<file path="config.mk">
export PLATFORM = asap7
export DESIGN_NAME = spike_event_logger
export DESIGN_NICKNAME = d
export VERILOG_FILES = /design/src/rtl/spike_event_logger.sv
export SDC_FILE = /design/constraint.sdc
export NUM_CORES = 1
export LEC_CHECK = 0
export ABC_AREA = 1
export BUFFER_PORTS_ARGS = -buffer_cell BUFx4_ASAP7_75t_R
export CORE_MARGIN = 1.2
export CORE_UTILIZATION = 66
export CORNER = WC
export CTS_CLUSTER_SIZE = 10
export DETAILED_ROUTE_END_ITERATION = 6
export PLACE_DENSITY = 0.87
export SLEW_MARGIN = 15
export SYNTH_ARGS = -nofsm -noshare
export SYNTH_HDL_FRONTEND = slang
export SYNTH_SLANG_ARGS = --single-unit
</file>
<file path="constraint.sdc">
# times in ps, capacitances in fF
create_clock -name clk -period 840 [get_ports clk]
set_input_delay 84 -clock clk [delete_from_list [all_inputs] [get_ports clk]]
set_output_delay 84 -clock clk [all_outputs]
set_load 2 [all_outputs]
</file>
<file path="src/rtl/spike_event_logger.sv">
// spike_event_logger
//   Timestamps spike events from the adaptive-threshold neuron and buffers
//   them in a first-word-fall-through FIFO. A readout host drains the FIFO
//   over a valid/ready handshake. Lost events are flagged and counted.
//
// Optional feature macro: TS_ROLLOVER_EN
//   When defined, a marker entry is pushed on every timestamp wrap, so the
//   host can extend the timestamp in software.
//
// Ports
//   clk, rst_n        clock, synchronous active-low reset
//   spike_in          one event per high cycle (while enable=1)
//   state_in[7:0]     membrane state captured with the spike
//   enable            timestamp advance / capture enable
//   clear             synchronous flush of FIFO, timestamp, flags
//   ev_valid/ready    FIFO head handshake
//   ev_data           {marker, spike, ts[TS_WIDTH-1:0], state[7:0]}, 0 when empty
//   level             FIFO occupancy 0..DEPTH
//   overflow          sticky drop flag
//   drop_count        saturating count of dropped events
module spike_event_logger #(
  parameter int TS_WIDTH = 16,
  parameter int DEPTH    = 8
) (
  input  logic                    clk,
  input  logic                    rst_n,
  input  logic                    spike_in,
  input  logic [7:0]              state_in,
  input  logic                    enable,
  input  logic                    clear,
  output logic                    ev_valid,
  input  logic                    ev_ready,
  output logic [TS_WIDTH+9:0]     ev_data,
  output logic [$clog2(DEPTH):0]  level,
  output logic                    overflow,
  output logic [7:0]              drop_count
);
  localparam int DW        = TS_WIDTH + 10;
  localparam int AW        = $clog2(DEPTH);
  localparam int CNT_WIDTH = AW + 1;
  localparam logic [CNT_WIDTH-1:0] FULL = CNT_WIDTH'(DEPTH);

  logic [DW-1:0]        r_mem [DEPTH];
  logic [AW-1:0]        r_wptr, r_rptr;
  logic [CNT_WIDTH-1:0] r_level;
  logic [TS_WIDTH-1:0]  r_ts;
  logic                 r_ovf;
  logic [7:0]           r_drop;

  logic          w_marker, w_push_req, w_push, w_pop, w_drop, w_full, w_empty;
  logic [7:0]    w_state;
  logic [DW-1:0] w_entry;

`ifdef TS_ROLLOVER_EN
  // ts is all-ones exactly on the wrap edge, so the entry's ts field is
  // all-ones without special casing.
  assign w_marker = enable & (r_ts == {TS_WIDTH{1'b1}});
`else
  assign w_marker = 1'b0;
`endif

  assign w_push_req = enable & (spike_in | w_marker);
  // A marker-only entry carries state 0.
  assign w_state    = spike_in ? state_in : 8'h00;
  assign w_entry    = {w_marker, spike_in, r_ts, w_state};

  assign w_full  = (r_level == FULL);
  assign w_empty = (r_level == '0);
  assign w_pop   = ~w_empty & ev_ready;
  // When full, a same-edge pop frees the slot the push lands in.
  assign w_push  = w_push_req & (~w_full | w_pop);
  assign w_drop  = w_push_req & w_full & ~w_pop;

  always_ff @(posedge clk) begin
    if (!rst_n || clear) begin
      r_wptr  <= '0;
      r_rptr  <= '0;
      r_level <= '0;
      r_ts    <= '0;
      r_ovf   <= 1'b0;
      r_drop  <= '0;
    end else begin
      if (enable) r_ts <= r_ts + 1'b1;
      if (w_push) r_wptr <= r_wptr + 1'b1;
      if (w_pop)  r_rptr <= r_rptr + 1'b1;
      case ({w_push, w_pop})
        2'b10:   r_level <= r_level + 1'b1;
        2'b01:   r_level <= r_level - 1'b1;
        default: r_level <= r_level;
      endcase
      if (w_drop) begin
        r_ovf <= 1'b1;
        if (r_drop != 8'hFF) r_drop <= r_drop + 1'b1;
      end
    end
  end

  // Storage needs no reset: the head is masked while empty.
  always_ff @(posedge clk) begin
    if (rst_n && !clear && w_push) r_mem[r_wptr] <= w_entry;
  end

  assign ev_valid   = ~w_empty;
  assign ev_data    = w_empty ? '0 : r_mem[r_rptr];
  assign level      = r_level;
  assign overflow   = r_ovf;
  assign drop_count = r_drop;
endmodule
</file>
==> out/metrics.csv, run 1 <==
stage,metric,value,unit
detailed_routing,num_vias,10620,
worst_setup_path,end_kind,output pin,
global_route,grt_pass1_vias,9675,
timing,worst_pin_slew,257.7,ps
clock_network,cts_resized,0,
synthesis,ys_seq_elements,238,
detailed_routing,viasPerCell,7.719,
synthesis,syn_area_per_cell,0.1291,um^2
clock_network,clkSinkCount,238,
die,die_w,17.88,um
clock_network,path_clk_slew,24,ps
pwr,clkPwrFrac,35.6,%
place,placed_area,161.6,um^2
worst_setup_path,cp.arrival,690,ps
min_path,worstHoldPathType,input pin to register,
cells_and_area,syn_to_final_growth,6.649,%
die,top_level_ports,54,
synthesis,synthFlopType,DFFHQNx1,
cells_and_area,fin_nets,1260,
clock_network,cts_tree,built,
detailed_routing,wl_m3,1438,um
detailed_routing,routed_wl,2928,um
cells_and_area,n_antenna_cell,0,
detailed_routing,drc_errors,0,
worst_setup_path,required,756,ps
pwr,p_sw,0.1224,mW
timing,fin_crit,773.8,ps
timing,slew_headroom,19.48,%
synthesis,synth_cells,1225,
synthesis,synth_warnings,1,
pwr,p_total,0.5507,mW
global_route,grt_use_total,10.86,%
detailed_routing,wl_per_cell,2.128,um
synthesis,syn-num-nets,1240,
synthesis,seq_area_frac_synth,43.90,%
place,io_buffer_count,52,
worst_setup_path,r2r_setup_slack,222,ps
synthesis,yosysTopAreaCell,DFFHQNx1,
timing,fmax,1.292,GHz
die,die-area,319.6,um^2
global_route,grt_pass1_wl,4708,um
pwr,pwr_density_cell,3266,nW/um^2
die,core_area,232.7,um^2
place,place_congestion,0.5573,
detailed_routing,ant_nets,0,
worst_setup_path,start_kind,register,
global_route,grt_max_degree,101,
clock_network,clock_latency,143,ps
worst_setup_path,critical_path_class,register to output pin,
timing,rsz0062_at_grt,no,
timing,finalCritPeriodShare,92.11,%
synthesis,synth-async-reset-ratio,0,%
cells_and_area,drive_gt1_share,25.08,%
clock_network,cts_root_buffer,BUFx4,
place,place_hpwl,1787,um
cells_and_area,final_cell_area,168.6,um^2
worst_setup_path,cp_max_fo,38,
synthesis,synth_top_cell_area_share,43.90,%
detailed_routing,initialDrtViolationCount,236,
clock_network,clockBufferDepth,3,
clock_network,cts_max_level,1,
pwr,switching_share,22.22,%
timing,hold_viol_final,0,
detailed_routing,dr.pass1.iters,4,
die,initial_core_util,67.95,%
timing,fin_setup_tns,0,ps
detailed_routing,wl_m4,289,um
synthesis,syn-cell-area,158.1,um^2
cells_and_area,fillers,1146,
synthesis,ys_top_cells_by_area,"DFFHQNx1, AO21x1, NAND2x1",
synthesis,synth_cell_types,31,
die,rows,56,
clock_network,cts_buffers,29,
pwr,leakagePower,2394,nW
run_status,status,completed,
timing,drv_slew,0,
timing,setup_violations,0,
pwr,pwr-share-comb,10.4,%
job,max_cap_violations,0,
global_route,grt_overflow,0,
pwr,vdd_drop_max,1650,uV
pwr,seqPwrFrac,54.0,%
detailed_routing,routedLengthm2,1145,um
timing,skew,11.05,ps
pwr,intPower,0.4259,mW
die,fp.dieH,17.88,um
-- synthesized netlist by cell type, types with 3 or more instances --
master,n
BUFx6f,3
AO21x1,301
BUFx4f,3
INVx1,51
AND2x2,18
BUFx2,64
NAND2x1,198
AOI21x1,37
AND3x1,18
NOR2x1,60
DFFHQNx1,238
BUFx3,15
OR3x1,18
OAI21x1,19
XOR2x2,3
OA21x2,156
-- metal layers --
layer | track usage, % | part of all wire, %
M6 | 0 | 0
M5 | 1.583 | 1.9
M3 | 22.73 | 49
M2 | 26.10 | 39
M4 | 2.160 | 9.9
M7 | 0 | 0
-- stage by stage --
step	util [%]	std cells	hold slack, ps	setup slack, ps
floorplan	-	1225	71.66	371.0
global placement	69.45	1322	74.35	224.5
detailed placement	69.45	1322	74.55	220.1
CTS	72.31	1373	2.198	67.74
global route	72.46	1376	12.73	38.00
finish	72.46	1376	19.05	66.24
-- final timing paths --
path	endpoint	depth (start not counted)	start
hold reg to reg	r_mem[3][24]$_DFFE_PP_	1	r_mem[3][24]$_DFFE_PP_
setup / recovery	ev_data[22]	7	register
hold / removal	r_ts[1]$_SDFFE_PP0P_	4	enable
setup reg to reg	r_mem[2][3]$_DFFE_PP_	8	level[2]$_SDFFE_PP0P_
-- cells in the final DEF (no fill, tap or decap), types with 19 or more instances in the layout --
master,instances
OA21x2,156
BUFx2,24
BUFx8,26
NOR2x1,60
OAI21x1,19
INVx1,49
NAND2x1,198
BUFx4,55
DFFHQNx1,236
AO21x1,301
AOI21x1,37
-- final cells by class --
type	instances	area (um^2)	share of cell area (%)
well taps	112	3.266	1.937
tie cells	1	0.04374	0.02594
inverters	54	2.479	1.470
multi-input cells	847	79.48	47.13
repair buffers	74	7.348	4.358
flip-flops and latches	238	69.44	41.18
clock buffers	49	6.488	3.848
clock inverters	1	0.07290	0.04323
-- kinds of logic (layout without fill, tap and decap cells) --
family / after synthesis / in the layout / share of synthesized area, %
buffers and inverters: 139 / 178 / 5.810
adders and majority gates: 1 / 1 / 0.1291
DFF: 238 / 238 / 43.90
and+or+nand+nor: 329 / 329 / 18.87
AOI/OAI and AO/OA: 514 / 514 / 30.97
other: 1 / 1 / 0.02767
xor gates and xnor gates: 3 / 3 / 0.3043
-- worst max-delay path: stages (launching register included) --
cell and delay (ps):
DFFHQNx2 163, INVx2 87, BUFx3 109, AO21x1 51
AO21x1 29, AO21x1 32, AOI21x1 15, BUFx4 50
-- power by group through the flow --
stage / Clock, mW / Sequential [mW] / Combinational [mW]
final: 0.196 / 0.297 / 0.0572
after floorplan: 0 / 0.305 / 0.0486
after global routing: 0.205 / 0.298 / 0.0601
after CTS: 0.197 / 0.297 / 0.0572
after detailed placement: 0 / 0.306 / 0.0569
after global placement: 0 / 0.306 / 0.0562
-- state kept, by name, indices dropped and copies added, names as in the netlist, named ones only --
name	count
level	4
r_wptr	3
overflow	1
r_ts	16
drop_count	8
r_rptr	3
r_mem	200
-- what timing repair did --
action,in CTS,in global routing
endpoints found under the hold margin,2,1
setup buffers,0,0
hold buffers,1,1
Power figures use the tool's default switching activity.
==> run 2: changes to the inputs <==
Settings changed: ABC_AREA 1 to unset, CORE_UTILIZATION 66 to 67, CTS_CLUSTER_DIAMETER set to 25, PLACE_DENSITY 0.87 to 0.88.
==> out/metrics.csv, run 2 <==
stage,metric,value,unit
synthesis,syn-cell-area,172.2,um^2
synthesis,synth-async-reset-ratio,0,%
clock_network,postCtsHoldBufs,1,
worst_setup_path,reg2reg_to,r_mem[4][24]$_DFFE_PP_,
die,die-area,339.8,um^2
synthesis,synth_warnings,1,
clock_network,clockBufferDepth,3,
detailed_routing,viasPerCell,8.488,
pwr,pwr-share-comb,11.5,%
clock_network,cts_root_buffer,BUFx4,
pwr,seqPwrFrac,55.1,%
timing,hold_viol_final,0,
timing,drv_slew,0,
timing,worst_pin_slew,266.3,ps
die,top_level_ports,54,
worst_setup_path,slowest_delay,179,ps
global_route,groute.layer.m3.usage,27.92,%
synthesis,ys_seq_elements,238,
worst_setup_path,path_buf_inv,2,
cells_and_area,largest-register,r_mem,
detailed_routing,drc_errors,0,
cells_and_area,fin_nets,1344,
worst_setup_path,end_kind,output pin,
pwr,p_total,0.5347,mW
global_route,m2_usage,30.07,%
synthesis,synth_commonest_cells,"DFFHQNx1, AOI21x1, INVx1, BUFx2, AND3x1",
clock_network,cts_buffers,27,
timing,fin_crit,768.8,ps
detailed_routing,dr.pass1.iters,4,
cells_and_area,drive_gt1_share,22.65,%
timing,fmax,1.301,GHz
synthesis,ys_top_cells_by_area,"DFFHQNx1, AOI21x1, OA211x2",
timing,rsz0062_at_grt,no,
pwr,clkPwrFrac,33.4,%
clock_network,cts_resized,0,
clock_network,clock_latency,145,ps
detailed_routing,ant_nets,0,
synthesis,synth_top_cell_area_share,40.29,%
min_path,min_path_cells,3,
cells_and_area,largest_reg_flops,200,
die,die_w,18.43,um
synthesis,syn-num-nets,1374,
die,core_area,250.3,um^2
die,rows,58,
clock_network,path_clk_slew,23,ps
global_route,grt_pass1_vias,11060,
cells_and_area,syn_to_final_growth,3.496,%
synthesis,yosysTopAreaCell,DFFHQNx1,
worst_setup_path,path_cells,BUFx2 > NAND2x1 > OA211x2 > OR3x1 > OA211x2 > BUFx4,
cells_and_area,final_common_cell,DFFHQNx1,
pwr,p_sw,0.1237,mW
worst_setup_path,slowest_stage,DFFHQNx3,
pwr,pwr_density_cell,3000,nW/um^2
worst_setup_path,cp_max_fo,39,
detailed_routing,initialDrtViolationCount,348,
place,place_hpwl,2295,um
global_route,grt_pass1_wl,5784,um
worst_setup_path,path_common_cell,OA211x2,
worst_setup_path,required,756,ps
synthesis,seq_area_frac_synth,40.29,%
worst_setup_path,cp.arrival,685,ps
place,place_congestion,0.5754,
cells_and_area,most-common-layout-cells,"DFFHQNx1, AOI21x1, INVx1",
pwr,switching_share,23.12,%
clock_network,clkSinkCount,238,
timing,whs,7.218,ps
job,max_cap_violations,0,
worst_setup_path,critical_path_class,register to output pin,
place,io_buffer_count,52,
die,fp.dieH,18.43,um
detailed_routing,wl_per_cell,2.574,um
clock_network,cts_tree,built,
timing,skew,12.26,ps
timing,slew_headroom,16.78,%
global_route,gr-usage-m4,2.558,%
pwr,leakagePower,2307,nW
synthesis,synth_cells,1359,
synthesis,synthFlopType,DFFHQNx1,
pwr,intPower,0.4088,mW
clock_network,cts_max_level,1,
min_path,worstHoldPathType,input pin to register,
timing,fin_setup_tns,0,ps
worst_setup_path,worstReg2RegStart,level[2]$_SDFFE_PP0P_,
min_path,hold_path_end,r_mem[3][2]$_DFFE_PP_,
detailed_routing,routed_wl,3742,um
die,initial_core_util,68.81,%
global_route,grt_overflow,0,
pwr,vdd_drop_max,1686,uV
worst_setup_path,reg2reg_depth,6,
timing,finalCritPeriodShare,91.52,%
synthesis,yosysMostFrequentCell,DFFHQNx1,
global_route,top_usage_layer,M2,
detailed_routing,num_vias,12340,
timing,setup_violations,0,
worst_setup_path,cpLargestDelayFamily,flip-flops,
synthesis,syn_area_per_cell,0.1267,um^2
worst_setup_path,start_kind,register,
worst_setup_path,r2r_setup_slack,294,ps
global_route,grt_max_degree,83,
run_status,status,completed,
cells_and_area,n_antenna_cell,0,
global_route,grt_use_total,12.93,%
synthesis,synth_cell_types,33,
min_path,hold_path.startpoint,state_in[2],
clock_network,cts_setup_buffers,0,
-- run 2: cell types whose count changed after synthesis, moves of 84 or more --
cell and change:
AO21x1 -243, OA21x2 -115, AND3x1 +112, AOI21x1 +110, OA211x2 +105, INVx1 +86, NAND2x1 -84
-- run 2: layout make-up --
cell class	instances	area, um^2
clock buffers	38	5.351
fillers	1257	72.04
inverters	137	6.007
multi-input cells	840	86.08
flip-flops and latches	238	69.46
well taps	116	3.383
tie cells	1	0.04374
repair buffers	84	7.946
-- run 2: power by group through the flow --
stage / Clock, mW / Sequential (mW) / Combinational [mW]
6_report: 0.178 / 0.295 / 0.0616
5_1_grt: 0.186 / 0.295 / 0.0643
4_1_cts: 0.177 / 0.295 / 0.0612
3_5_place_dp: 0 / 0.304 / 0.0609
3_3_place_gp: 0 / 0.303 / 0.0602
2_1_floorplan: 0 / 0.302 / 0.0506
-- run 2: logic make-up after synthesis --
logic type,count (synthesis),synth area share [%]
other cells,1,0.02539
buf+inv,280,9.709
flops,238,40.29
compound gates,377,24.65
simple gates,458,24.83
fa+ha+maj,1,0.1185
xor+xnor,4,0.3724
-- run 2: stage by stage --
stage	util, %	area (um^2)	setup slack (ps)	cells
2_1_floorplan	-	172.2	354.4	1359
3_3_place_gp	68.97	172.6	234.5	1412
6_report	71.22	178.3	71.20	1454
4_1_cts	71.13	178.1	81.79	1451
3_5_place_dp	68.97	172.6	233.2	1412
5_1_grt	71.22	178.3	54.11	1454
-- run 2: how the worst max path moves through the flow --
stage	startpoint	end	slack, ps	cells past startpoint
floorplan	level[0]$_SDFFE_PP0P_	level[2]$_SDFFE_PP0P_	354	8
global placement	register	ev_data[7]	235	6
detailed placement	register	ev_data[7]	233	6
CTS	register	ev_data[7]	82	6
global route	register	ev_data[6]	54	6
finish	register	ev_data[14]	71	6
-- run 2: worst reg2reg max path: cells and delay by family (launching register included) --
kind | cells | stage delay [ps]
AND/OR/NAND/NOR | 4 | 197
buffers and inverters | 2 | 204
flip-flops | 1 | 115
-- run 2: routing by layer --
| layer | up-vias | routed length [um] |
|---|---|---|
| M7 | - | 0 |
| M6 | 0 | 0 |
| M5 | 0 | 78 |
| M4 | 84 | 533 |
| M3 | 970 | 1914 |
| M2 | 6650 | 1215 |
| M1 | 4637 | - |
==> run 3: changes to the inputs <==
--- a/config.mk
+++ b/config.mk
@@ -13,5 +13,5 @@
 export CTS_CLUSTER_SIZE = 10
 export DETAILED_ROUTE_END_ITERATION = 6
-export PLACE_DENSITY = 0.88
+export PLACE_DENSITY = 0.87
 export SLEW_MARGIN = 15
 export SYNTH_ARGS = -nofsm -noshare
==> constraint.sdc (replaced) <==
# times in ps, capacitances in fF
create_clock -name clk -period 885 [get_ports clk]
set_input_delay 177 -clock clk [delete_from_list [all_inputs] [get_ports clk]]
set_output_delay 177 -clock clk [all_outputs]
set_load 2 [all_outputs]
==> out/metrics.csv, run 3 (synthesis results as in run 2) <==
stage,metric,value,unit
pwr,pwr_density_cell,2854,nW/um^2
clock_network,cts_resized,0,
detailed_routing,routedLengthm2,1256,um
pwr,p_total,0.5085,mW
worst_setup_path,path_common_cell,OA211x2,
clock_network,cts_tree,built,
cells_and_area,n_antenna_cell,0,
cells_and_area,largest_reg_flops,200,
clock_network,cts_buffers,27,
worst_setup_path,slowest_delay,110,ps
clock_network,cts_max_level,1,
cells_and_area,register_area,69.46,um^2
timing,worst_pin_slew,250.0,ps
cells_and_area,most-common-layout-cells,"DFFHQNx1, AOI21x1, INVx1",
clock_network,cts_root_buffer,BUFx4,
cells_and_area,post-route-util,71.17,%
clock_network,clock_latency,146,ps
global_route,grt_use_total,12.79,%
detailed_routing,ant_nets,0,
timing,slew_headroom,21.87,%
global_route,grt_pass1_wl,5749,um
worst_setup_path,cpLargestDelayFamily,compound AO/OA/AOI/OAI gates,
timing,fmax,1.236,GHz
timing,setup_slack,75.71,ps
detailed_routing,initialDrtViolationCount,356,
die,rows,58,
place,pre_cts_slack,218.6,ps
timing,hold_viol_final,0,
timing,fin_setup_tns,0,ps
die,top_level_ports,54,
worst_setup_path,end_kind,output pin,
timing,setup_violations,0,
clock_network,path_clk_slew,23,ps
worst_setup_path,path_buf_inv,2,
die,core_area,250.3,um^2
worst_setup_path,required,708,ps
die,die-area,339.8,um^2
worst_setup_path,slowest_stage,DFFHQNx3,
worst_setup_path,path_cells,BUFx5 > OA211x2 > OR3x1 > OA211x2 > BUFx4,
detailed_routing,viasPerCell,8.538,
cells_and_area,syn_to_final_growth,3.428,%
detailed_routing,dr.pass1.iters,4,
timing,drv_slew,0,
detailed_routing,highest_layer,M5,
detailed_routing,wl_per_cell,2.552,um
clock_network,postCtsHoldBufs,0,
clock_network,cts_setup_buffers,0,
cells_and_area,final_common_cell,DFFHQNx1,
worst_setup_path,critical_path_class,register to output pin,
worst_setup_path,cp.arrival,632,ps
cells_and_area,fin_nets,1341,
detailed_routing,wl_m4,513,um
pwr,leakagePower,2305,nW
global_route,grt_max_degree,84,
detailed_routing,drc_errors,0,
cells_and_area,multiInputGateArea,86.08,um^2
worst_setup_path,cp_max_fo,83,
worst_setup_path,start_kind,register,
run_status,status,completed,
clock_network,clockBufferDepth,3,
detailed_routing,routed_wl,3708,um
detailed_routing,num_vias,12410,
cells_and_area,largest-register,r_mem,
min_path,worstHoldPathType,register to register,
place,place_hpwl,2317,um
job,max_cap_violations,0,
cells_and_area,drive_gt1_share,22.59,%
timing,finalCritPeriodShare,91.45,%
timing,rsz0062_at_grt,no,
cells_and_area,fillers,1292,
global_route,grt_pass1_vias,11090,
place,io_buffer_count,52,
clock_network,clkSinkCount,238,
die,initial_core_util,68.81,%
detailed_routing,wl_m3,1852,um
die,fp.dieH,18.43,um
global_route,grt_overflow,0,
timing,skew,14.27,ps
timing,whs,75.85,ps
timing,fin_crit,809.3,ps
place,place_congestion,0.5707,
pwr,vdd_drop_max,1673,uV
die,die_w,18.43,um
## run 3: cell types whose count changed in the layout (fill, tap and decap cells not counted), sizes merged
cell and delta:
INV +1, BUF -2
## run 3: worst reg2reg max path, delay by kind of cell, from the launching register on
family | cells | stage delay (ps)
AND/OR/NAND/NOR | 4 | 227
buffers and inverters | 2 | 222
flip-flops | 1 | 115
## run 3: final timing paths
kind                               start                      to  slack, ps  depth (start not counted)
hold reg to reg   r_mem[5][24]$_DFFE_PP_  r_mem[5][24]$_DFFE_PP_         76                          1
setup / recovery                register             ev_data[11]         76                          5
hold / removal    r_mem[5][24]$_DFFE_PP_  r_mem[5][24]$_DFFE_PP_         76                          1
setup reg to reg   level[2]$_SDFFE_PP0P_  r_mem[1][24]$_DFFE_PP_        284                          6
## run 3: layout make-up
type | instances | area share (%)
Clock inverter | 1 | 0.04092
Timing Repair Buffer | 81 | 4.313
Tap cell | 116 | 1.899
Tie cell | 1 | 0.02455
Multi-Input combinational cell | 840 | 48.32
Clock buffer | 39 | 3.044
Sequential cell | 238 | 38.99
Inverter | 137 | 3.372
## run 3: layer usage
| metal | GRT usage (%) | vias up |
|---|---|---|
| M4 | 2.854 | 107 |
| M5 | 2.199 | 0 |
| M3 | 26.86 | 968 |
| M6 | 0 | 0 |
| M7 | 0 | - |
| M1 | - | 4634 |
| M2 | 30.16 | 6697 |
## run 3: per-stage QoR
step,cell area [um^2],instances
2_1_floorplan,172.2,1359
3_3_place_gp,172.7,1413
3_5_place_dp,172.7,1413
4_1_cts,178.2,1453
5_1_grt,178.2,1453
6_report,178.2,1453
## run 3: power by group
group | internal [mW] | total (mW) | leakage, nW | switching (mW)
Sequential | 0.270 | 0.279 | 737 | 0.00879
Clock | 0.0878 | 0.171 | 97.5 | 0.0830
Combinational | 0.0313 | 0.0582 | 1470 | 0.0254
